### config.mk
export PLATFORM = asap7
export DESIGN_NAME = film_advance_seq
export DESIGN_NICKNAME = d
export VERILOG_FILES = /design/src/rtl/film_scan_pkg.sv /design/src/rtl/step_ramp_gen.sv /design/src/rtl/film_advance_seq.sv
export SDC_FILE = /design/constraint.sdc
export NUM_CORES = 1
export LEC_CHECK = 0
export BUFFER_PORTS_ARGS = -buffer_cell BUFx2_ASAP7_75t_R
export CAP_MARGIN = 0
export CORE_UTILIZATION = 45
export CORNER = TC
export DETAILED_ROUTE_END_ITERATION = 8
export PLACE_DENSITY = 0.71
export SYNTH_ARGS = -nofsm -noshare
export SYNTH_HDL_FRONTEND = slang
export SYNTH_SLANG_ARGS = --single-unit
### constraint.sdc
# times in ps, capacitances in fF
create_clock -name clk_100MHz -period 560 [get_ports clk_100MHz]
set_input_delay 84 -clock clk_100MHz [delete_from_list [all_inputs] [get_ports clk_100MHz]]
set_output_delay 84 -clock clk_100MHz [all_outputs]
set_load 0.5 [all_outputs]
### src/rtl/film_scan_pkg.sv
// Shared types and error codes for the film-transport step sequencer.
package film_scan_pkg;

  typedef enum logic [2:0] {
    IDLE,
    WAKE,
    RUN,
    HOME,
    HOLD,
    FAULT
  } fas_state_t;

  localparam logic [1:0] ERR_OK    = 2'b00;
  localparam logic [1:0] ERR_FLT   = 2'b01;
  localparam logic [1:0] ERR_HOME  = 2'b10;
  localparam logic [1:0] ERR_ABORT = 2'b11;

endpackage

### src/rtl/step_ramp_gen.sv
// STEP pulse generator with trapezoidal half-period ramp.
// Each full step is hp cycles high followed by hp cycles low. The half-period
// shrinks after every step until DIV_MIN, and grows back once the number of
// steps still to go is no larger than the number of ramp-up steps taken.
module step_ramp_gen #(
  parameter int STEP_W   = 16,
  parameter int DIV_W    = 24,
  parameter int DIV_MAX  = 500_000,
  parameter int DIV_MIN  = 50_000,
  parameter int RAMP_DEC = 5_000
) (
  input  logic              clk,
  input  logic              nrst,
  input  logic              start,
  input  logic              halt,
  input  logic              stop_req,
  input  logic              ramp_en,
  input  logic [STEP_W-1:0] remaining,
  output logic              step,
  output logic              step_rise,
  output logic              step_fall_done
);

  localparam logic [DIV_W:0]   MIN_X  = (DIV_W+1)'(DIV_MIN);
  localparam logic [DIV_W:0]   MAX_X  = (DIV_W+1)'(DIV_MAX);
  localparam logic [DIV_W:0]   DEC_X  = (DIV_W+1)'(RAMP_DEC);
  localparam logic [DIV_W-1:0] HP_MIN = DIV_W'(DIV_MIN);
  localparam logic [DIV_W-1:0] HP_MAX = DIV_W'(DIV_MAX);
  localparam logic [DIV_W-1:0] HP_ONE = DIV_W'(1);

  logic              active;
  logic [DIV_W-1:0]  hp;
  logic [DIV_W-1:0]  cnt;
  logic [DIV_W-1:0]  hp_next;
  logic [STEP_W-1:0] acc;
  logic              acc_inc;

  // Saturating decrement: never goes below DIV_MIN, computed one bit wider.
  function automatic logic [DIV_W-1:0] hp_dec(input logic [DIV_W-1:0] h);
    logic [DIV_W:0] hx;
    hx = {1'b0, h};
    if (hx <= MIN_X + DEC_X) return HP_MIN;
    else                     return DIV_W'(hx - DEC_X);
  endfunction

  // Saturating increment: never exceeds DIV_MAX, computed one bit wider.
  function automatic logic [DIV_W-1:0] hp_inc(input logic [DIV_W-1:0] h);
    logic [DIV_W:0] hx;
    hx = {1'b0, h};
    if (hx + DEC_X >= MAX_X) return HP_MAX;
    else                     return DIV_W'(hx + DEC_X);
  endfunction

  assign step_fall_done = active & ~step & (cnt == '0);
  assign step_rise      = ~halt & ((~active & start) | (step_fall_done & ~stop_req));

  // Half-period for the next step: decelerate once the remaining steps fit the ramp.
  always_comb begin
    hp_next = hp;
    acc_inc = 1'b0;
    if (ramp_en) begin
      if (remaining <= acc) begin
        hp_next = hp_inc(hp);
      end else begin
        hp_next = hp_dec(hp);
        acc_inc = (hp > HP_MIN);
      end
    end
  end

  // Phase counter and STEP pin; halt drops STEP on the very next edge.
  always_ff @(posedge clk or negedge nrst) begin
    if (!nrst) begin
      active <= 1'b0;
      step   <= 1'b0;
      hp     <= HP_MAX;
      cnt    <= '0;
      acc    <= '0;
    end else if (halt) begin
      active <= 1'b0;
      step   <= 1'b0;
      cnt    <= '0;
    end else if (!active) begin
      if (start) begin
        active <= 1'b1;
        step   <= 1'b1;
        hp     <= HP_MAX;
        cnt    <= HP_MAX - HP_ONE;
        acc    <= '0;
      end
    end else if (cnt != '0) begin
      cnt <= cnt - HP_ONE;
    end else if (step) begin
      step <= 1'b0;
      cnt  <= hp - HP_ONE;
    end else if (stop_req) begin
      active <= 1'b0;
    end else begin
      step <= 1'b1;
      hp   <= hp_next;
      cnt  <= hp_next - HP_ONE;
      if (acc_inc) acc <= acc + STEP_W'(1);
    end
  end

endmodule

### src/rtl/film_advance_seq.sv
// Command sequencer for the film-transport stepper driver: accepts move/home
// commands, wakes the driver, runs a ramped STEP train, homes, holds, sleeps.
import film_scan_pkg::*;

module film_advance_seq #(
  parameter int   STEP_W   = 16,
  parameter int   DIV_W    = 24,
  parameter int   DIV_MAX  = 500_000,
  parameter int   DIV_MIN  = 50_000,
  parameter int   RAMP_DEC = 5_000,
  parameter int   WAKE_CYC = 100_000,
  parameter int   HOLD_CYC = 10_000,
  parameter int   HOME_MAX = 40_000,
  parameter logic HOME_DIR = 1'b0
) (
  input  logic              clk_100MHz,
  input  logic              nrst,
  input  logic              cmd_valid,
  output logic              cmd_ready,
  input  logic              cmd_home,
  input  logic              cmd_dir,
  input  logic [STEP_W-1:0] cmd_steps,
  input  logic              abort,
  output logic              busy,
  output logic              done,
  output logic              err,
  output logic [1:0]        err_code,
  output logic              mtr_step,
  output logic              mtr_dir,
  output logic              mtr_nen,
  output logic              mtr_nrst,
  output logic              mtr_slp,
  input  logic              mtr_nhome,
  input  logic              mtr_nflt
);

  localparam logic [31:0] WAKE_LD = 32'(WAKE_CYC - 1);
  localparam logic [31:0] HOLD_LD = 32'(HOLD_CYC - 1);

  fas_state_t        state;
  logic              nhome_p0, nhome_p1, nflt_p0, nflt_p1;
  logic [STEP_W-1:0] remaining;
  logic [31:0]       tmr;
  logic              home_mode, abort_lat, home_lat;
  logic              moving, flt_now, start, abort_now, home_now, stop_req;
  logic              step_rise, step_fall_done;

  // Two-flop synchronisers for the asynchronous sensor and fault inputs.
  always_ff @(posedge clk_100MHz or negedge nrst) begin
    if (!nrst) begin
      nhome_p0 <= 1'b1;
      nhome_p1 <= 1'b1;
      nflt_p0  <= 1'b1;
      nflt_p1  <= 1'b1;
    end else begin
      nhome_p0 <= mtr_nhome;
      nhome_p1 <= nhome_p0;
      nflt_p0  <= mtr_nflt;
      nflt_p1  <= nflt_p0;
    end
  end

  assign moving    = (state == RUN) || (state == HOME);
  assign flt_now   = ~nflt_p1 & (moving || (state == WAKE) || (state == HOLD));
  assign start     = (state == WAKE) && (tmr == '0) && !flt_now && !(home_mode && !nhome_p1);
  assign abort_now = moving & (abort | abort_lat);
  assign home_now  = moving & home_mode & (~nhome_p1 | home_lat);
  assign stop_req  = (remaining == '0) | abort_now | home_now;

  step_ramp_gen #(
    .STEP_W  (STEP_W),
    .DIV_W   (DIV_W),
    .DIV_MAX (DIV_MAX),
    .DIV_MIN (DIV_MIN),
    .RAMP_DEC(RAMP_DEC)
  ) u_ramp (
    .clk           (clk_100MHz),
    .nrst          (nrst),
    .start         (start),
    .halt          (flt_now),
    .stop_req      (stop_req),
    .ramp_en       (~home_mode),
    .remaining     (remaining),
    .step          (mtr_step),
    .step_rise     (step_rise),
    .step_fall_done(step_fall_done)
  );

  // Command FSM with registered handshake, status and driver-control pins.
  always_ff @(posedge clk_100MHz or negedge nrst) begin
    if (!nrst) begin
      state     <= IDLE;
      cmd_ready <= 1'b0;
      busy      <= 1'b0;
      done      <= 1'b0;
      err       <= 1'b0;
      err_code  <= ERR_OK;
      mtr_dir   <= 1'b0;
      mtr_nen   <= 1'b1;
      mtr_nrst  <= 1'b0;
      mtr_slp   <= 1'b0;
      remaining <= '0;
      tmr       <= '0;
      home_mode <= 1'b0;
      abort_lat <= 1'b0;
      home_lat  <= 1'b0;
    end else begin
      done <= 1'b0;
      if (step_rise) remaining <= remaining - STEP_W'(1);
      if (abort_now) abort_lat <= 1'b1;
      if (home_now)  home_lat  <= 1'b1;
      if (flt_now) begin
        state     <= FAULT;
        cmd_ready <= 1'b1;
        busy      <= 1'b0;
        done      <= 1'b1;
        err       <= 1'b1;
        err_code  <= ERR_FLT;
        mtr_nen   <= 1'b1;
        mtr_nrst  <= 1'b0;
        mtr_slp   <= 1'b0;
      end else begin
        case (state)
          IDLE, FAULT: begin
            cmd_ready <= 1'b1;
            if (cmd_valid && cmd_ready) begin
              err       <= 1'b0;
              err_code  <= ERR_OK;
              abort_lat <= 1'b0;
              home_lat  <= 1'b0;
              home_mode <= cmd_home;
              remaining <= cmd_home ? STEP_W'(HOME_MAX) : cmd_steps;
              if (!cmd_home && cmd_steps == '0) begin
                state <= IDLE;
                done  <= 1'b1;
              end else begin
                state     <= WAKE;
                cmd_ready <= 1'b0;
                busy      <= 1'b1;
                tmr       <= WAKE_LD;
                mtr_nen   <= 1'b0;
                mtr_nrst  <= 1'b1;
                mtr_slp   <= 1'b1;
                mtr_dir   <= cmd_home ? HOME_DIR : cmd_dir;
              end
            end
          end
          WAKE: begin
            if (tmr != '0) begin
              tmr <= tmr - 32'd1;
            end else if (home_mode && !nhome_p1) begin
              state <= HOLD;
              tmr   <= HOLD_LD;
            end else begin
              state <= home_mode ? HOME : RUN;
            end
          end
          RUN, HOME: begin
            if (step_fall_done && stop_req) begin
              state <= HOLD;
              tmr   <= HOLD_LD;
              if (abort_now)                 err_code <= ERR_ABORT;
              else if (home_mode && !home_now) err_code <= ERR_HOME;
              else                           err_code <= ERR_OK;
            end
          end
          HOLD: begin
            if (tmr != '0) begin
              tmr <= tmr - 32'd1;
            end else begin
              state     <= IDLE;
              done      <= 1'b1;
              busy      <= 1'b0;
              cmd_ready <= 1'b1;
              err       <= (err_code != ERR_OK);
              mtr_nen   <= 1'b1;
              mtr_nrst  <= 1'b0;
              mtr_slp   <= 1'b0;
            end
          end
          default: state <= IDLE;
        endcase
      end
    end
  end

endmodule

## Word level (Yosys, flattened, before mapping)

Index checks and enable logic that the tools add are counted.

| cells by class | value |
|---|---|
| bitwise gates (word level) | 21 |
| order comparisons | 4 |
| equality and inequality tests | 21 |
| reduce and logical (&&, ||, !) cells | 43 |
| $add $sub $neg | 8 |
| muxes and demuxes | 92 |

Operators by type and width:

| cell | number |
|---|---|
| $mux 24 | 15 |
| $mux 32 | 6 |
| $mux 16 | 11 |
| $pmux 32 s4 | 1 |
| $sub 24x1->24 const B | 3 |
| $mux 1 | 41 |
| $logic_not 16->1 | 2 |
| $logic_not 32->1 | 1 |
| $reduce_bool 32->1 | 1 |
| $sub 32x1->32 const B | 1 |
| $add 24x13->25 const B | 1 |
| $ge 25x19->1 const B | 1 |
| $gt 24x16->1 const B | 1 |
| $le 24x16->1 const B | 1 |
| $logic_not 24->1 | 1 |
| $reduce_bool 24->1 | 1 |
| $sub 24x13->24 const B | 1 |
| $mux 3 | 6 |
| $ne 3x3->1 const B | 6 |
| $add 16x1->16 const B | 1 |
| $le 16x16->1 | 1 |
| $sub 16x1->16 const B | 1 |
| $ne 2x2->1 const B | 7 |
| $pmux 3 s4 | 1 |
| other kinds (26) | 77 |

| word-level totals | value |
|---|---|
| output and inout port bits | 11 |
| logic and storage cells | 211 |
| bits in registers | 132 |

## Depth between registers and ports, before layout

| logic depth | value |
|---|---|
| depth in word-level cells | 15 |
| gate-level depth with buffers | 16 |

## Modules after synthesis

A second synthesis with hierarchy kept.

| second synthesis, totals | value |
|---|---|
| cell total of the unflattened synthesis | 1,089 |
| area total of the unflattened synthesis | 147.331 um^2 |

By module, submodules not included:

| module | area each (um^2) | instances | cells an instance |
|---|---|---|---|
| step_ramp_gen | 89.113 | 1 | 673 |
| film_advance_seq | 58.218 | 1 | 416 |

## Worst setup path after synthesis

Ideal clock, no wire load.

| path | value |
|---|---|
| kind | reg-to-reg |
| start | register remaining[15] |
| end | register u_ramp.acc[14] |
| required time | 541.2 ps |
| arrival time | 577.2 ps |
| path slack | -36.0 ps |
| cell stages (with the launch flop) | 14 |
| library setup time | 18.8 ps |
| clock period less this slack | 596.0 ps |
| path through | DFFASRHQNx1 > XNOR2x2 > OA21x2 > AND4x1 > AOI211x1 > BUFx2 > AND2x2 > OR4x1 > AO211x2 > OR4x1 > OR5x1 > OR4x1 > XOR2x2 > AND2x2 |

| between the ends | value |
|---|---|
| longest elaborated chain between the ends | 5 |

Ends and longest elaborated chain:

| item | RTL line | source |
|---|---|---|
| from (decl) | film_advance_seq.sv:42 | `logic [STEP_W-1:0] remaining;` |
| from (signal assigned) | film_advance_seq.sv:109 | `if (step_rise) remaining <= remaining - STEP_W'(1);` |
| from (signal assigned) | film_advance_seq.sv:132 | `remaining <= cmd_home ? STEP_W'(HOME_MAX) : cmd_steps;` |
| $le 16x16->1 or $logic_not 16->1 (tied branches) | step_ramp_gen.sv:62, film_advance_seq.sv:68 |  |
| $mux 1 or $or 1x1->1 (tied branches) | step_ramp_gen.sv:62, film_advance_seq.sv:68 |  |
| $mux 1 or $or 1x1->1 (tied branches) | step_ramp_gen.sv:61, film_advance_seq.sv:68 |  |
| $ne 2x2->1 (no line) | n/a |  |
| $reduce_and 6->1 (no line) (*) | n/a |  |
| to (signal assigned) | step_ramp_gen.sv:102 | `if (acc_inc) acc <= acc + STEP_W'(1);` |
| to (decl) | step_ramp_gen.sv:35 | `logic [STEP_W-1:0] acc;` |

Mark *: on every way between the ends. The rest lies on a longest branch, timed or not.
A chain may end at the register's enable or synchronous reset.

## Worst setup path in the final report

| path | value |
|---|---|
| start | register u_ramp.acc[10] |
| end | register u_ramp.cnt[20] |

| between the ends | value |
|---|---|
| longest elaborated chain between the ends | 9 |

Ends and longest elaborated chain:

| item | RTL line | source |
|---|---|---|
| $le 16x16->1 | step_ramp_gen.sv:62 | `if (remaining <= acc) begin` |
| $mux 24 | step_ramp_gen.sv:62 |  |
| $mux 24 | step_ramp_gen.sv:61 | `if (ramp_en) begin` |
| $sub 24x1->24 | step_ramp_gen.sv:101 | `cnt <= hp_next - HP_ONE;` |
| $mux 24 | step_ramp_gen.sv:96 | `end else if (stop_req) begin` |
| $mux 24 | step_ramp_gen.sv:93 | `end else if (step) begin` |
| $mux 24 | step_ramp_gen.sv:91 | `end else if (cnt != '0) begin` |
| $mux 24 | step_ramp_gen.sv:83 | `end else if (!active) begin` |
| $mux 24 | step_ramp_gen.sv:79 | `end else if (halt) begin` |
| to (signal assigned) | step_ramp_gen.sv:88 | `cnt <= HP_MAX - HP_ONE;` |
| to (signal assigned) | step_ramp_gen.sv:92 | `cnt <= cnt - HP_ONE;` |
| to (signal assigned) | step_ramp_gen.sv:95 | `cnt <= hp - HP_ONE;` |
| to (decl) | step_ramp_gen.sv:33 | `logic [DIV_W-1:0] cnt;` |

No other way between the ends. The select of a mux whose other input is x is not followed.

==> impl_metrics.json <==
{
  "dr.pass1.iters": 4,
  "cts-htree-levels": 4,
  "crit_buf_inv": 2,
  "drive_above_1_share_pct": 38.1,
  "layout.cells.most_common": "BUFx3",
  "yosys_warnings": 1,
  "synth_flop_cell": "DFFASRHQNx1",
  "netlist_area_sq_um": 147,
  "fp.dieH_um": 20.1,
  "start_kind": "flop",
  "diodes": 0,
  "synth_cell_types": 42,
  "period_minus_slack_ps": 567,
  "fin_nets": 1425,
  "route.vias.total": 11900,
  "rows": 66,
  "syn2layout_area_growth_pct": 20.5,
  "post-route-period-util_pct": 101,
  "die_x_um": 20.1,
  "critPathMostFrequentCell": "OR3x1",
  "p_leak_nw": 166,
  "syn_inst": 1099,
  "cts-buffers-inserted": 17,
  "drtIter0Drc": 285,
  "critical-path-max-stage-delay_ps": 63,
  "grt_pass1_vias": 10800,
  "slew_headroom_pct": 20.0,
  "port_buffers": 34,
  "slew_viol_final": 0,
  "setup_viol": 4,
  "overflow": 0,
  "total_power_mw": 1.39,
  "critPathMaxFanout": 5,
  "max_freq_mhz": 1770,
  "status": "complete, but fails checks",
  "drt_wl_total_um": 3480,
  "drtAntennaViolNets": 0,
  "grt_setup_unrepaired": "true",
  "drc_errors": 0,
  "dp_cells": 1497,
  "ios": 35,
  "grt_pass1_wl_um": 5460,
  "finalHoldViolCount": 0,
  "dp_hpwl_um": 2670,
  "insertion_delay_ps": 87,
  "track_usage_pct": 10.4,
  "cap_viol_max_count": 0,
  "finalSetupTns_ps": -11.4,
  "max-vdd-ir-drop_mv": 3.29,
  "fin_skew_ps": 7.23,
  "synth-async-reset-ratio_pct": 100,
  "critPathCaptureType": "flop",
  "die_area_sq_um": 403,
  "vias_per_cell": 7.70,
  "placeableCoreArea_sq_um": 321,
  "path_cells": "XNOR2x2 -> OA211x2 -> OA211x2 -> AND3x2 -> AO211x2 -> BUFx6f -> AND5x1 -> OR5x1 -> AO21x1 -> OR4x1 -> OR3x1 -> OR3x1 -> BUFx3 -> NOR2x1 -> OR3x1",
  "crit_family": "simple AND/OR/NAND/NOR gates",
  "clk_pin_slew_ps": 20,
  "wire_per_inst_um": 2.25,
  "ys_ff_latch": 132,
  "grt_max_degree": 68,
  "start_util_pct": 45.7,
  "fin_cells": 1546,
  "p_per_area_mw_per_mm2": 7870,
  "ys_seq_area_share_pct": 34.1,
  "avgSynthCellArea_sq_um": 0.134,
  "globalplace.congestion": 0.628,
  "cts-root-buf": "BUFx4",
  "cts_tree": "done",
  "violations": "setup timing",
  "worst-setup-path-type": "reg -> reg",
  "setup_ws_ps": -6.53,
  "worst_ep_arrival_time_ps": 632,
  "tightest_slew_ps": 256,
  "cts_sinks": 132,
  "cp.required_ps": 626,
  "critPathSlowestCell": "DFFASRHQNx1",
  "final_cell_mix": "159 x BUFx3, 132 x DFFASRHQNx1, 132 x TIEHIx1",
  "clockBufferDepth": 2,
  "hp-class": "in -> async"
}
==> final timing paths <==
check	startpoint	to	slack, ps	cells past startpoint
min in group clk_100MHz	mtr_nflt	nflt_p0	16	2
min	nrst	u_ramp.hp[11]	12	1
max in group asynchronous	nrst	state[1]	376	2
max	u_ramp.acc[10]	u_ramp.cnt[20]	-7	15
max reg2reg	u_ramp.acc[10]	u_ramp.cnt[20]	-7	15
min reg2reg	nhome_p0	nhome_p1	43	1
==> what timing repair did <==
action / in CTS / in global routing
pin swaps: 5 / 17
hold buffers: 2 / 0
setup endpoints to repair: 5 / 13
gates resized for setup: 1 / 5
cloned: 0 / 0
endpoints found under the hold margin: 2 / 0
setup buffers: 3 / 12
==> power breakdown <==
part / switching [mW] / leakage [nW] / internal [mW] / total, mW
registers: 0.0283 / 21.0 / 0.252 / 0.281
logic: 0.427 / 138 / 0.399 / 0.826
clock network: 0.132 / 7.09 / 0.153 / 0.286
==> routing by layer <==
metal / routed length (um) / global-route usage (%) / share of wire, % / vias to the layer above
M3: 1800 / 22.4 / 52 / 767
M5: 46 / 1.58 / 1.3 / 0
M6: 0 / 0 / 0 / 0
M1: - / - / - / 4415
M7: 0 / 0 / 0 / -
M4: 365 / 2.20 / 10 / 54
M2: 1260 / 24.2 / 36 / 6662
==> area by class of cell <==
| cell class | count | area (sq um) |
|---|---|---|
| inverter | 89 | 3.89 |
| timing repair buffer | 207 | 18.3 |
| sequential | 132 | 50.0 |
| tie | 132 | 5.77 |
| fill | 1581 | 144 |
| tap | 132 | 3.85 |
| clock buffer | 21 | 3.89 |
| multi-input combinational | 822 | 89.4 |
| clock inverter | 11 | 1.75 |
==> cell families (layout without fill, tap and decap cells) <==
group | Yosys count | in the layout | synth area share (%)
and+or+nand+nor | 419 | 419 | 26.4
AOI/OAI and AO/OA | 326 | 326 | 25.7
buffers and inverters | 144 | 328 | 5.43
DFF | 132 | 132 | 34.1
xor gates and xnor gates | 76 | 76 | 8.31
adders and majority gates | 1 | 1 | 0.0894
other | 1 | 132 | 0.0298
==> flip-flops by register name, indices dropped and copies added, names as in the netlist, 2 cells and up <==
register / cells
err_code: 2
remaining: 16
state: 3
tmr: 32
u_ramp.acc: 16
u_ramp.cnt: 24
u_ramp.hp: 24
==> cell usage after synthesis (all sizes together), types with 2 or more instances <==
cell type / number / area (sq um)
NAND3: 6 / 0.962
XNOR2: 62 / 9.96
AOI21: 31 / 3.62
OA31: 8 / 1.75
OA211: 15 / 1.75
AO22: 11 / 1.44
OA22: 2 / 0.292
DFFASRHQN: 132 / 50.0
AND2: 80 / 7.06
AO32: 14 / 1.63
XOR2: 14 / 2.25
OR3: 58 / 5.07
NOR3: 3 / 0.481
AND5: 15 / 1.75
BUF: 55 / 4.08
OR2: 22 / 1.92
OAI21: 29 / 3.38
OR5: 4 / 0.467
AND4: 36 / 3.67
OAI22: 22 / 3.21
AO21: 87 / 7.63
OR4: 19 / 1.97
AO211: 2 / 0.467
AND3: 85 / 7.45
NAND2: 61 / 5.34
OA21: 76 / 7.76
INV: 89 / 3.89
AOI211: 4 / 0.700
AOI22: 3 / 0.437
AO31: 4 / 0.933
NOR2: 30 / 2.62
AO221: 16 / 2.33
==> stage by stage <==
step | setup WS, ps | utilization [%] | hold WS [ps] | cell area [sq um]
6_report | -6.53 | 55.0 | 12.2 | 177
5_1_grt | -13.9 | 55.0 | 10.3 | 177
2_1_floorplan | -18.1 | - | 46.6 | 153
4_1_cts | -0.205 | 54.7 | 12.7 | 176
3_3_place_gp | 9.74 | 52.8 | 47.4 | 170
3_5_place_dp | -0.0324 | 52.8 | 47.3 | 170
No activity file was read; power rests on OpenSTA's default activity.
